File: src/rtl/pos_read_controller.sv
// rtl/pos_read_controller.sv - home/neighbour cell read address sequencer for the position preprocessor
module pos_read_controller #(
  parameter int PARTICLE_ID_WIDTH  = 7,
  parameter int NUM_NEIGHBOR_CELLS = 13
) (
  input  logic                                                clk,
  input  logic                                                rst,
  input  logic                                                start,
  input  logic [(NUM_NEIGHBOR_CELLS+1)*PARTICLE_ID_WIDTH-1:0] cell_particle_num,
  input  logic                                                back_pressure,
  output logic [PARTICLE_ID_WIDTH-1:0]                        ref_id,
  output logic [PARTICLE_ID_WIDTH-1:0]                        particle_id,
  output logic                                                phase,
  output logic                                                reading_particle_num,
  output logic                                                pause_reading,
  output logic [NUM_NEIGHBOR_CELLS:0]                         broadcast_done,
  output logic                                                busy,
  output logic                                                done
);

  localparam int W = PARTICLE_ID_WIDTH;
  localparam int N = NUM_NEIGHBOR_CELLS;

  typedef enum logic [2:0] {
    IDLE,
    LOAD,
    READ_NUM,
    SWEEP,
    PHASE_END,
    DONE
  } state_t;

  state_t         state, state_d;
  logic [W-1:0]   cnt [0:N];
  logic [W-1:0]   max_nb, max_nb_d;
  logic [W-1:0]   home_cnt, home_cnt_d;
  logic [W-1:0]   nb_max;
  logic [W-1:0]   ref_d, pid_d;
  logic           phase_d, rpn_d, pause_d, busy_d, done_d;
  logic [N:0]     bd_d;
  logic           new_pair;

  // Largest neighbour count; only consumed while in LOAD.
  always_comb begin
    nb_max = '0;
    for (int c = 1; c <= N; c++) begin
      if (cnt[c] > nb_max) nb_max = cnt[c];
    end
  end

  // Next-state and next-output decode; every output is registered from these values.
  always_comb begin
    state_d    = state;
    ref_d      = ref_id;
    pid_d      = particle_id;
    phase_d    = phase;
    rpn_d      = 1'b0;
    pause_d    = 1'b0;
    bd_d       = '1;
    busy_d     = busy;
    done_d     = 1'b0;
    max_nb_d   = max_nb;
    home_cnt_d = home_cnt;
    new_pair   = 1'b0;

    case (state)
      IDLE: begin
        busy_d = 1'b0;
        if (start) begin
          state_d = LOAD;
          busy_d  = 1'b1;
          ref_d   = '0;
          pid_d   = '0;
        end
      end
      LOAD: begin
        // An empty neighbourhood still sweeps one slot per reference particle.
        max_nb_d   = (nb_max == '0) ? W'(1) : nb_max;
        home_cnt_d = cnt[0];
        state_d    = READ_NUM;
        rpn_d      = 1'b1;
        bd_d       = '0;
        ref_d      = '0;
        pid_d      = '0;
      end
      READ_NUM: begin
        if (home_cnt == '0) begin
          state_d = PHASE_END;
          ref_d   = '0;
          pid_d   = '0;
        end else begin
          state_d  = SWEEP;
          ref_d    = W'(1);
          pid_d    = W'(1);
          new_pair = 1'b1;
        end
      end
      SWEEP: begin
        if (back_pressure) begin
          // Repeat the current pair; downstream discards it via pause_reading.
          pause_d = 1'b1;
          bd_d    = broadcast_done;
        end else if (particle_id < max_nb) begin
          pid_d    = particle_id + W'(1);
          new_pair = 1'b1;
        end else if (ref_id < home_cnt) begin
          ref_d    = ref_id + W'(1);
          pid_d    = W'(1);
          new_pair = 1'b1;
        end else begin
          state_d = PHASE_END;
          ref_d   = '0;
          pid_d   = '0;
        end
      end
      PHASE_END: begin
        ref_d = '0;
        pid_d = '0;
        if (!phase) begin
          phase_d = 1'b1;
          state_d = READ_NUM;
          rpn_d   = 1'b1;
          bd_d    = '0;
        end else begin
          phase_d = 1'b0;
          state_d = DONE;
          busy_d  = 1'b0;
          done_d  = 1'b1;
        end
      end
      DONE: begin
        state_d = IDLE;
        busy_d  = 1'b0;
      end
      default: begin
        state_d = IDLE;
        busy_d  = 1'b0;
      end
    endcase

    // A cell is exhausted once the broadcast address passes its count.
    if (new_pair) begin
      for (int c = 0; c <= N; c++) begin
        bd_d[c] = (pid_d > cnt[c]);
      end
    end
  end

  // State, output and count registers; counts are captured only on an accepted start.
  always_ff @(posedge clk or negedge rst) begin
    if (!rst) begin
      state                <= IDLE;
      ref_id               <= '0;
      particle_id          <= '0;
      phase                <= 1'b0;
      reading_particle_num <= 1'b0;
      pause_reading        <= 1'b0;
      broadcast_done       <= '1;
      busy                 <= 1'b0;
      done                 <= 1'b0;
      max_nb               <= '0;
      home_cnt             <= '0;
      for (int c = 0; c <= N; c++) cnt[c] <= '0;
    end else begin
      state                <= state_d;
      ref_id               <= ref_d;
      particle_id          <= pid_d;
      phase                <= phase_d;
      reading_particle_num <= rpn_d;
      pause_reading        <= pause_d;
      broadcast_done       <= bd_d;
      busy                 <= busy_d;
      done                 <= done_d;
      max_nb               <= max_nb_d;
      home_cnt             <= home_cnt_d;
      if (state == IDLE && start) begin
        for (int c = 0; c <= N; c++) cnt[c] <= cell_particle_num[c*W +: W];
      end
    end
  end

endmodule

File: config.mk
export PLATFORM = ihp-sg13g2
export DESIGN_NAME = pos_read_controller
export DESIGN_NICKNAME = d
export VERILOG_FILES = /design/src/rtl/pos_read_controller.sv
export SDC_FILE = /design/constraint.sdc
export NUM_CORES = 1
export LEC_CHECK = 0
export BUFFER_PORTS_ARGS = -buffer_cell sg13g2_buf_2
export CORE_MARGIN = 22
export CORE_UTILIZATION = 56
export DETAILED_ROUTE_END_ITERATION = 6
export GPL_TIMING_DRIVEN = 1
export HOLD_SLACK_MARGIN = 0.02
export PLACE_DENSITY = 0.76
export SKIP_CTS_REPAIR_TIMING = 1
export SLEW_MARGIN = 25
export SYNTH_ARGS = -nofsm -noshare
export SYNTH_HDL_FRONTEND = slang
export SYNTH_SLANG_ARGS = --single-unit
File: constraint.sdc
create_clock -name clk -period 23.5 [get_ports clk]
set_clock_uncertainty 0.05 [all_clocks]
set_input_delay 2.35 -clock clk [delete_from_list [all_inputs] [get_ports clk]]
set_output_delay 2.35 -clock clk [all_outputs]
set_load 0.01 [all_outputs]
==> metrics.md, run 1 <==
| Metric | Value |
|---|---|
| CTS Root Buffer Type | sg13g2_buf_8 |
| Routed Metal4 length | 4020 um |
| Syn_area_per_cell | 13.2 um2 |
| Outcome | finished with violations |
| Required time reported for the critical path endpoint | 23.71 ns |
| Hold Violations, Final | 0 |
| Most used flip-flop cell after synthesis | sg13g2_dfrbpq_1 |
| Signed area change from the synthesized netlist to the final layout | 4.53% |
| Synthesized netlist net count | 1,973 |
| Kind of critical path | reg2reg |
| Fraction of synthesized cell area taken by the top area cell type | 29.4% |
| Number of well taps | 0 |
| Clock tree from TritonCTS | built |
| # DRC | 0 |
| Via count of the first global-routing pass | 13,300 |
| Startpoint type of the worst setup path | flop |
| Count of maximum capacitance violations | 0 |
| Register bit total from synthesis | 148 |
| I/O pins | 135 |
| Detail-routed via count per cell | 7.15 |
| Worst setup slack before clock tree synthesis | 13.42 ns |
| Multi-input gate area in the final layout | 14,200 um2 |
| Latest clock arrival within the worst-skew pair | 0.38 ns |
| Largest buffer count on any clock path | 3 |
| Max-Slew Margin vs Limit | 78.8% |
| Max Freq | 0.0950 GHz |
| Summed instance area of the synthesized netlist | 24,700 um2 |
| Dominant cells by area after synthesis | sg13g2_dfrbpq_1 (29%), sg13g2_mux2_1 (11%), sg13g2_o21ai_1 (7.1%), sg13g2_a21oi_1 (5.6%), sg13g2_nand2_1 (5.1%) |
| DIE AREA | 64,500 um2 |
| Clock transition time at the flip-flop clock pins of the worst setup and hold paths | 0.03 ns |
| Overall fraction of global-route tracks in use | 11.5% |
| Die span in x | 254 um |
| Arr. time, crit path | 10.73 ns |
| Maximum fanout along the worst path | 8 |
| Critical-path top delay cell | sg13g2_nand4_1 |
| Most frequent cells after synthesis | sg13g2_o21ai_1 (192), sg13g2_nand2_1 (174), sg13g2_mux2_1 (156) |
| First-pass iteration count of the detailed router | 4 |
| Initial antenna violation count | 0 |
| HPWL after DPL | 44,800 um |
| Vertical die dimension | 254 um |
| Violations in the final reports | max-fanout violations |
| Slew of the pin with the lowest slew margin | 0.532 ns |
| Synth cell types | 44 |
| Fin Setup TNS | 0 ns |
| Post-route Metal2 wirelength | 28,000 um |
| Part of the cycle the worst path needs | 44.8% |
| Number of max-fanout violations in the final report | 1 |
| Post-Route WL | 57,400 um |
| Element type at the critical path end | flop |
| Delay contributed by the slowest stage of the critical path | 0.46 ns |
| Global-route wire length before repair | 88,500 um |
| Final critical-path required period | 10.53 ns |
| First-iteration detailed-routing DRC count | 850 |
| Proportion of synthesized chip area in sequential cells | 29.4% |
| Critical Path Most Common Cell | sg13g2_a221oi_1 |
| End-of-flow core utilization | 59.2% |
| Deepest level of the CTS H-tree | 5 |
| Filler cell count in the final layout | 2,376 |
| Yosys top cell by area | sg13g2_dfrbpq_1 |
| Final #Nets | 2,015 |
| Area used by sequential logic in the layout | 7250 um2 |
| Clock buffers created by TritonCTS | 49 |
| Initial standard-cell utilization of the core | 56.6% |
| Congestion Overflow GR | 0 |
| Bufs and invs on worst path | 6 |
| Proportion of layout cells with a drive suffix above 1 | 11.1% |
| Type of the tightest min-delay check | reg2reg |
| Gpl congestion | 0.537 |
| TritonCTS sink count | 148 |
| Buffers added on ports | 134 |
| Count of mapped cells out of synthesis | 1,871 |
| Metal3 routed wirelength | 25,300 um |
| Antenna violation net count after detailed routing | 0 |
| Diodes inserted | 0 |
| Yosys warning total | 1 |
| Final routed wire length divided by cell count | 29.8 um |
| Setup ws final | 12.97 ns |
| Pin count of the biggest net entering global routing | 17 |
| Std-Cell Rows | 55 |
| Most frequently used cell type in the post-synthesis netlist | sg13g2_o21ai_1 |
| Number of vias in the routed layout | 13,700 |
| Final setup violation count | 0 |
| Count of final max-slew check failures | 0 |
| CP top delay family | compound AO/OA/AOI/OAI gates |
| Core area | 43,600 um2 |
| Setup repair after global routing missed its margin | false |
path summary, 6_finish.rpt:
check	startpoint	to	slack [ns]	cells past startpoint
max in group asynchronous	rst	cnt[70]$_DFFE_PN0P_	20.19	5
min reg2reg	home_cnt[4]$_DFFE_PN0P_	home_cnt[4]$_DFFE_PN0P_	0.25	2
min in group asynchronous	rst	cnt[12]$_DFFE_PN0P_	2.19	1
max	cnt[85]$_DFFE_PN0P_	max_nb[0]$_DFFE_PN0P_	12.97	49
max reg2reg	cnt[85]$_DFFE_PN0P_	max_nb[0]$_DFFE_PN0P_	12.97	49
min	home_cnt[4]$_DFFE_PN0P_	home_cnt[4]$_DFFE_PN0P_	0.25	2
sequential cells by signal, indices dropped and copies added, names as in the netlist:
name and cells:
particle_id 7, done 1, state 3, phase 1, broadcast_done 14, ref_id 7
busy 1, home_cnt 7, pause_reading 1, reading_particle_num 1, max_nb 7, cnt 98
cell usage in the layout, fill, tap and decap left out, types with 55 or more instances in the layout:
master	Yosys	layout
sg13g2_buf_1	150	113
sg13g2_a221oi_1	65	65
sg13g2_buf_2	60	134
sg13g2_o21ai_1	192	192
sg13g2_nand2_1	174	174
sg13g2_nor2_1	118	118
sg13g2_nand3_1	55	55
sg13g2_a22oi_1	76	76
sg13g2_mux2_1	156	156
sg13g2_inv_1	137	149
sg13g2_a21oi_1	153	153
sg13g2_dfrbpq_1	148	148
final cells by class:
cell class	count	area share, %
multi-input cells	1327	55.0
clock inverters	12	0.253
clock buffers	49	5.82
inverters	140	2.99
repair buffers	247	7.88
flip-flops and latches	148	28.1
routing by layer:
layer / share of wire, % / global-route usage (%) / vias up
Metal1: - / - / 6681
Metal2: 49 / 28.4 / 6367
Metal3: 44 / 18.2 / 687
Metal4: 7.0 / 0.465 / 13
Metal5: 0.25 / 0 / -
cells by family after synthesis:
family / Yosys count / share of synthesized area [%]
compound gates: 531 / 22.2
xor+xnor: 19 / 1.12
buf+inv: 396 / 13.2
flops: 148 / 29.4
mux: 159 / 11.8
simple gates: 618 / 22.4
worst reg2reg max path, delay by kind of cell, from the launching register on:
| kind | cells | stage delay (ns) |
|---|---|---|
| buffers and inverters | 6 | 1.28 |
| DFF | 1 | 0.25 |
| and+or+nand+nor | 21 | 3.84 |
| AOI/OAI and AO/OA | 18 | 4.10 |
| muxes | 4 | 0.91 |
through the flow:
step	hold slack, ns	area [um2]	std cells
final	0.254	25800	1923
after floorplan	0.223	24700	1871
after CTS	0.252	25800	1923
after global placement	0.240	24300	1862
after detailed placement	0.245	24300	1862
after global routing	0.268	25800	1923
Power of run 1 is left out: the tool's default activity adds up to more than one toggle a clock period on the data nets, which glitch-free logic cannot reach.
==> inputs of run 2 (changes only) <==
==> constraint.sdc (replaced) <==
create_clock -name clk -period 10.3 [get_ports clk]
set_clock_uncertainty 0.05 [all_clocks]
set_input_delay 1.03 -clock clk [delete_from_list [all_inputs] [get_ports clk]]
set_output_delay 1.03 -clock clk [all_outputs]
set_load 0.01 [all_outputs]
==> run 2 against run 1 <==
Effect of this change:
- the flow still finishes with violations (max-fanout violations)
- via count rose by 0.83%
- non-clock buffer count increased by 22
- final cell count increased by 1.1%
- flip-flop and latch count unchanged
- global-route usage is essentially flat
- first-iteration DRC count grew 14%
- largest cell class unchanged
- fmax is 7.8% higher
- register-to-register slack got worse by 12 ns
==> metrics.md, run 2 (same netlist as run 1, synthesis figures left out) <==
| Metric | Value |
|---|---|
| Vertical die dimension | 254 um |
| TritonCTS sink count | 148 |
| Post-route insts no fill | 1,945 |
| Violations in the final reports | max-fanout violations |
| Maximum fanout along the worst path | 8 |
| Initial antenna violation count | 0 |
| Delay contributed by the slowest stage of the critical path | 0.27 ns |
| Final #Nets | 2,037 |
| Element type at the critical path end | flop |
| Count of maximum capacitance violations | 0 |
| Initial standard-cell utilization of the core | 56.6% |
| Metal4 Usage GRT | 0.391% |
| Max Freq | 0.102 GHz |
| Metal2 track utilization from global routing | 28.0% |
| Slew of the pin with the lowest slew margin | 0.538 ns |
| Clock transition time at the flip-flop clock pins of the worst setup and hold paths | 0.03 ns |
| CTS Root Buffer Type | sg13g2_buf_8 |
| Arr. time, crit path | 9.97 ns |
| Part of the cycle the worst path needs | 94.8% |
| Metal3 track demand over resource in global routing | 18.7% |
| Most congested layer reported by global routing | Metal2 |
| Antenna violation net count after detailed routing | 0 |
| Pin count of the biggest net entering global routing | 17 |
| Global-route wire length before repair | 89,000 um |
| Max-Slew Margin vs Limit | 78.6% |
| Largest regs | cnt: 98 flops, broadcast_done: 14 flops |
| First-iteration detailed-routing DRC count | 971 |
| Final routed wire length divided by cell count | 29.9 um |
| Number of cell instances on the worst register-to-register path | 55 |
| Signed area change from the synthesized netlist to the final layout | 5.26% |
| Number of max-fanout violations in the final report | 1 |
| Beginning of the critical path | cnt[90]$_DFFE_PN0P_ |
| Count of final max-slew check failures | 0 |
| Setup repair after global routing missed its margin | false |
| Latest clock arrival within the worst-skew pair | 0.38 ns |
| Largest buffer count on any clock path | 3 |
| I/O pins | 135 |
| Total placed cells including tap cells | 1,864 |
| Congestion Overflow GR | 0 |
| Number of vias in the routed layout | 13,900 |
| Leading cell type in the layout, fill and taps excluded | sg13g2_o21ai_1 |
| Buffers added on ports | 134 |
| Required time reported for the critical path endpoint | 10.51 ns |
| Final setup violation count | 0 |
| Std-Cell Rows | 55 |
| Via count of the first global-routing pass | 13,200 |
| Largest reg by FF count | cnt |
| Detail-routed via count per cell | 7.13 |
| Clock buffers created by TritonCTS | 49 |
| Register-to-register path setup slack | 0.54 ns |
| Proportion of layout cells with a drive suffix above 1 | 11.4% |
| Setup crit end | max_nb[0]$_DFFE_PN0P_ |
| Diodes inserted | 0 |
| Reg2Reg Launch Point | cnt[90]$_DFFE_PN0P_ |
| End-of-flow core utilization | 59.6% |
| Die span in x | 254 um |
| Core area | 43,600 um2 |
| Deepest level of the CTS H-tree | 5 |
| Outcome | finished with violations |
| Clock tree from TritonCTS | built |
| Critical-path top delay cell | sg13g2_nor4_1 |
| HPWL after DPL | 45,200 um |
| DIE AREA | 64,500 um2 |
| Final critical-path required period | 9.76 ns |
| Overall fraction of global-route tracks in use | 11.5% |
| # DRC | 0 |
| Number of flip-flops in the largest register | 98 |
| First-pass iteration count of the detailed router | 5 |
| Kind of critical path | reg2reg |
| Gpl congestion | 0.541 |
| Type of the tightest min-delay check | reg2reg |
| Hold Violations, Final | 0 |
| Post-Route WL | 58,200 um |
| Fin Setup TNS | 0 ns |
| Most used cells in the layout excluding fill and tap cells | sg13g2_o21ai_1 (192), sg13g2_nand2_1 (174), sg13g2_mux2_1 (156) |
| Destination of the worst register-to-register timing path | max_nb[0]$_DFFE_PN0P_ |
| Number of well taps | 0 |
| Startpoint type of the worst setup path | flop |
-- run 2: cell count changes in the layout (fill, tap and decap cells not counted), sizes merged --
| cell | change |
|---|---|
| buf | +22 |
-- run 2: layer usage --
| layer | wire length, um | vias up | part of all wire, % |
|---|---|---|---|
| Metal1 | - | 6729 | - |
| Metal2 | 28100 | 6458 | 48 |
| Metal3 | 26100 | 665 | 45 |
| Metal4 | 3850 | 10 | 6.6 |
| Metal5 | 37 | - | 0.064 |
-- run 2: metrics by stage --
step                      setup WS, ns  hold slack (ns)  area [um2]
final                            0.535            0.252       26000
after global routing           0.00512            0.268       26000
after CTS                        0.267            0.249       25800
after detailed placement         0.288            0.241       24300
after global placement           0.687            0.239       24300
after floorplan                   2.38            0.223       24700
-- run 2: cell type report --
type | count | area, um2
Clock inverter | 12 | 65.3
Inverter | 140 | 771
Fill cell | 2440 | 17600
Timing Repair Buffer | 269 | 2220
Multi-Input combinational cell | 1327 | 14200
Clock buffer | 49 | 1500
Sequential cell | 148 | 7250
-- run 2: critical path: cells and delay by family, from the launching register on --
family | cells | cell delay [ns]
flops | 1 | 0.22
compound gates | 18 | 2.89
mux | 4 | 0.88
buf+inv | 12 | 2.00
simple gates | 21 | 3.62
-- run 2: worst min path at each step --
| stage | startpoint | end | slack [ns] | depth (start not counted) |
|---|---|---|---|---|
| 6_report | max_nb[4]$_DFFE_PN0P_ | max_nb[4]$_DFFE_PN0P_ | 0.25 | 2 |
| 5_1_grt | max_nb[4]$_DFFE_PN0P_ | max_nb[4]$_DFFE_PN0P_ | 0.27 | 2 |
| 4_1_cts | max_nb[4]$_DFFE_PN0P_ | max_nb[4]$_DFFE_PN0P_ | 0.25 | 2 |
| 3_5_place_dp | max_nb[4]$_DFFE_PN0P_ | max_nb[4]$_DFFE_PN0P_ | 0.24 | 2 |
| 3_3_place_gp | cnt[96]$_DFFE_PN0P_ | home_cnt[5]$_DFFE_PN0P_ | 0.24 | 2 |
| 2_1_floorplan | max_nb[4]$_DFFE_PN0P_ | max_nb[4]$_DFFE_PN0P_ | 0.22 | 2 |
Power of run 2 is left out for the same reason.
==> inputs of run 3 (changes only) <==
--- a/config.mk
+++ b/config.mk
@@ -7,11 +7,11 @@
 export LEC_CHECK = 0
 export BUFFER_PORTS_ARGS = -buffer_cell sg13g2_buf_2
 export CORE_MARGIN = 22
-export CORE_UTILIZATION = 56
+export CORE_UTILIZATION = 62
 export DETAILED_ROUTE_END_ITERATION = 6
 export GPL_TIMING_DRIVEN = 1
 export HOLD_SLACK_MARGIN = 0.02
-export PLACE_DENSITY = 0.76
+export PLACE_DENSITY = 0.83
 export SKIP_CTS_REPAIR_TIMING = 1
 export SLEW_MARGIN = 25
 export SYNTH_ARGS = -nofsm -noshare
==> run 3 against run 2 <==
Effect of this change:
- the run still ends with max-fanout violations unresolved
- clock-buffer cell count is the same
- final area up 0.18%
- via count up 2.1%
- register-to-register slack is essentially flat
- core utilization is 6.9 points higher
- global-route usage grew 0.99 points
- wire length shrank 0.57%
- first-iteration DRC count rose by 15%
- non-clock buffer count is 6 higher
- hold slack better by 0.0094 ns
- flip-flop and latch count unchanged
==> metrics.md, run 3 (same netlist as run 1, synthesis figures left out) <==
| Metric | Value |
|---|---|
| Global-route wire length before repair | 88,200 um |
| Initial antenna violation count | 0 |
| # DRC | 0 |
| Slew of the pin with the lowest slew margin | 0.518 ns |
| Number of cell instances on the worst register-to-register path | 53 |
| Final setup violation count | 0 |
| Number of vias in the routed layout | 14,200 |
| First-pass iteration count of the detailed router | 5 |
| Overall fraction of global-route tracks in use | 12.5% |
| Total placed cells including tap cells | 1,860 |
| Core area | 39,200 um2 |
| Post-Route WL | 57,800 um |
| Count of final max-slew check failures | 0 |
| Kind of critical path | reg2reg |
| Clock tree from TritonCTS | built |
| Count of maximum capacitance violations | 0 |
| Latest clock arrival within the worst-skew pair | 0.38 ns |
| Final routed wire length divided by cell count | 29.7 um |
| Type of the tightest min-delay check | reg2reg |
| Hold Path Origin | busy$_DFFE_PN0P_ |
| Leading cell type in the layout, fill and taps excluded | sg13g2_o21ai_1 |
| Largest reg by FF count | cnt |
| Element type at the critical path end | flop |
| CTS Root Buffer Type | sg13g2_buf_8 |
| Critical Path Most Common Cell | sg13g2_a221oi_1 |
| Final critical-path required period | 9.75 ns |
| Startpoint type of the worst setup path | flop |
| Clock buffers created by TritonCTS | 49 |
| Maximum fanout along the worst path | 8 |
| Destination of the worst register-to-register timing path | max_nb[0]$_DFFE_PN0P_ |
| Metal2 track utilization from global routing | 31.1% |
| Number of max-fanout violations in the final report | 1 |
| Signed area change from the synthesized netlist to the final layout | 5.45% |
| TritonCTS sink count | 148 |
| Congestion Overflow GR | 0 |
| Arr. time, crit path | 9.95 ns |
| Proportion of layout cells with a drive suffix above 1 | 11.5% |
| I/O pins | 135 |
| Std-Cell Rows | 52 |
| Critical-path top delay cell | sg13g2_a221oi_1 |
| Part of the cycle the worst path needs | 94.7% |
| Reg2Reg Launch Point | cnt[90]$_DFFE_PN0P_ |
| Final #Nets | 2,043 |
| Detail-routed via count per cell | 7.26 |
| Antenna violation net count after detailed routing | 0 |
| Number of flip-flops in the largest register | 98 |
| Post-route insts no fill | 1,951 |
| Most used cells in the layout excluding fill and tap cells | sg13g2_o21ai_1 (192), sg13g2_nand2_1 (174), sg13g2_mux2_1 (156) |
| Deepest level of the CTS H-tree | 5 |
| Clock transition time at the flip-flop clock pins of the worst setup and hold paths | 0.03 ns |
| End-of-flow core utilization | 66.5% |
| Gpl congestion | 0.584 |
| Diodes inserted | 0 |
| Pin count of the biggest net entering global routing | 17 |
| Violations in the final reports | max-fanout violations |
| HPWL after DPL | 44,400 um |
| Via count of the first global-routing pass | 13,200 |
| Number of well taps | 0 |
| Metal4 Usage GRT | 0.915% |
| Delay contributed by the slowest stage of the critical path | 0.33 ns |
| Required time reported for the critical path endpoint | 10.50 ns |
| Outcome | finished with violations |
| Metal3 track demand over resource in global routing | 19.4% |
| Register-to-register path setup slack | 0.55 ns |
| Max-Slew Margin vs Limit | 79.4% |
| Largest regs | cnt: 98 flops, broadcast_done: 14 flops |
| Max Freq | 0.103 GHz |
| Die span in x | 244 um |
| DIE AREA | 59,300 um2 |
| Count of cells along the worst hold path | 2 |
| Vertical die dimension | 244 um |
| Most congested layer reported by global routing | Metal2 |
| Initial standard-cell utilization of the core | 63.1% |
| Buffers added on ports | 134 |
| Worst Hold End | busy$_DFFE_PN0P_ |
| Hold Violations, Final | 0 |
| First-iteration detailed-routing DRC count | 1,112 |
| Largest buffer count on any clock path | 3 |
-- run 3: changes by cell type in the layout (fill, tap and decap cells not counted), sizes merged --
cell	change
buf	+6
-- run 3: worst max-delay path by stage --
stage                         from               endpoint  cells after the start
4_1_cts        cnt[82]$_DFFE_PN0P_  max_nb[0]$_DFFE_PN0P_                     50
6_report       cnt[90]$_DFFE_PN0P_  max_nb[0]$_DFFE_PN0P_                     53
2_1_floorplan  cnt[90]$_DFFE_PN0P_  max_nb[0]$_DFFE_PN0P_                     70
3_5_place_dp   cnt[81]$_DFFE_PN0P_  max_nb[0]$_DFFE_PN0P_                     50
3_3_place_gp   cnt[81]$_DFFE_PN0P_  max_nb[0]$_DFFE_PN0P_                     51
5_1_grt        cnt[90]$_DFFE_PN0P_  max_nb[0]$_DFFE_PN0P_                     52
-- run 3: final cells by class --
cell class | instances | area, um2
Clock buffer | 49 | 1500
Clock inverter | 12 | 65.3
Fill cell | 2012 | 13100
Inverter | 140 | 771
Multi-Input combinational cell | 1327 | 14200
Sequential cell | 148 | 7250
Timing Repair Buffer | 275 | 2260
-- run 3: per-stage QoR --
stage	instance area, um2	TNS (ns)	hold slack (ns)	setup WS, ns
after global routing	26000	-0.0231	0.287	-0.0231
after global placement	24200	0	0.241	0.664
after CTS	25800	0	0.260	0.0805
after floorplan	24700	0	0.223	2.38
after detailed placement	24200	0	0.252	0.188
final	26000	0	0.261	0.549
-- run 3: per-layer routing --
| metal | share of wire (%) | wire (um) |
|---|---|---|
| Metal2 | 47 | 27100 |
| Metal3 | 43 | 25100 |
| Metal4 | 9.5 | 5470 |
| Metal5 | 0.24 | 137 |
-- run 3: worst max-delay path, delay by kind of cell (launching register included) --
kind                   cells  cell delay (ns)
muxes                      8             1.60
buffers and inverters     10             1.57
DFF                        1             0.23
AOI/OAI and AO/OA         16             3.00
and+or+nand+nor           19             3.11
Power of run 3 is left out for the same reason.
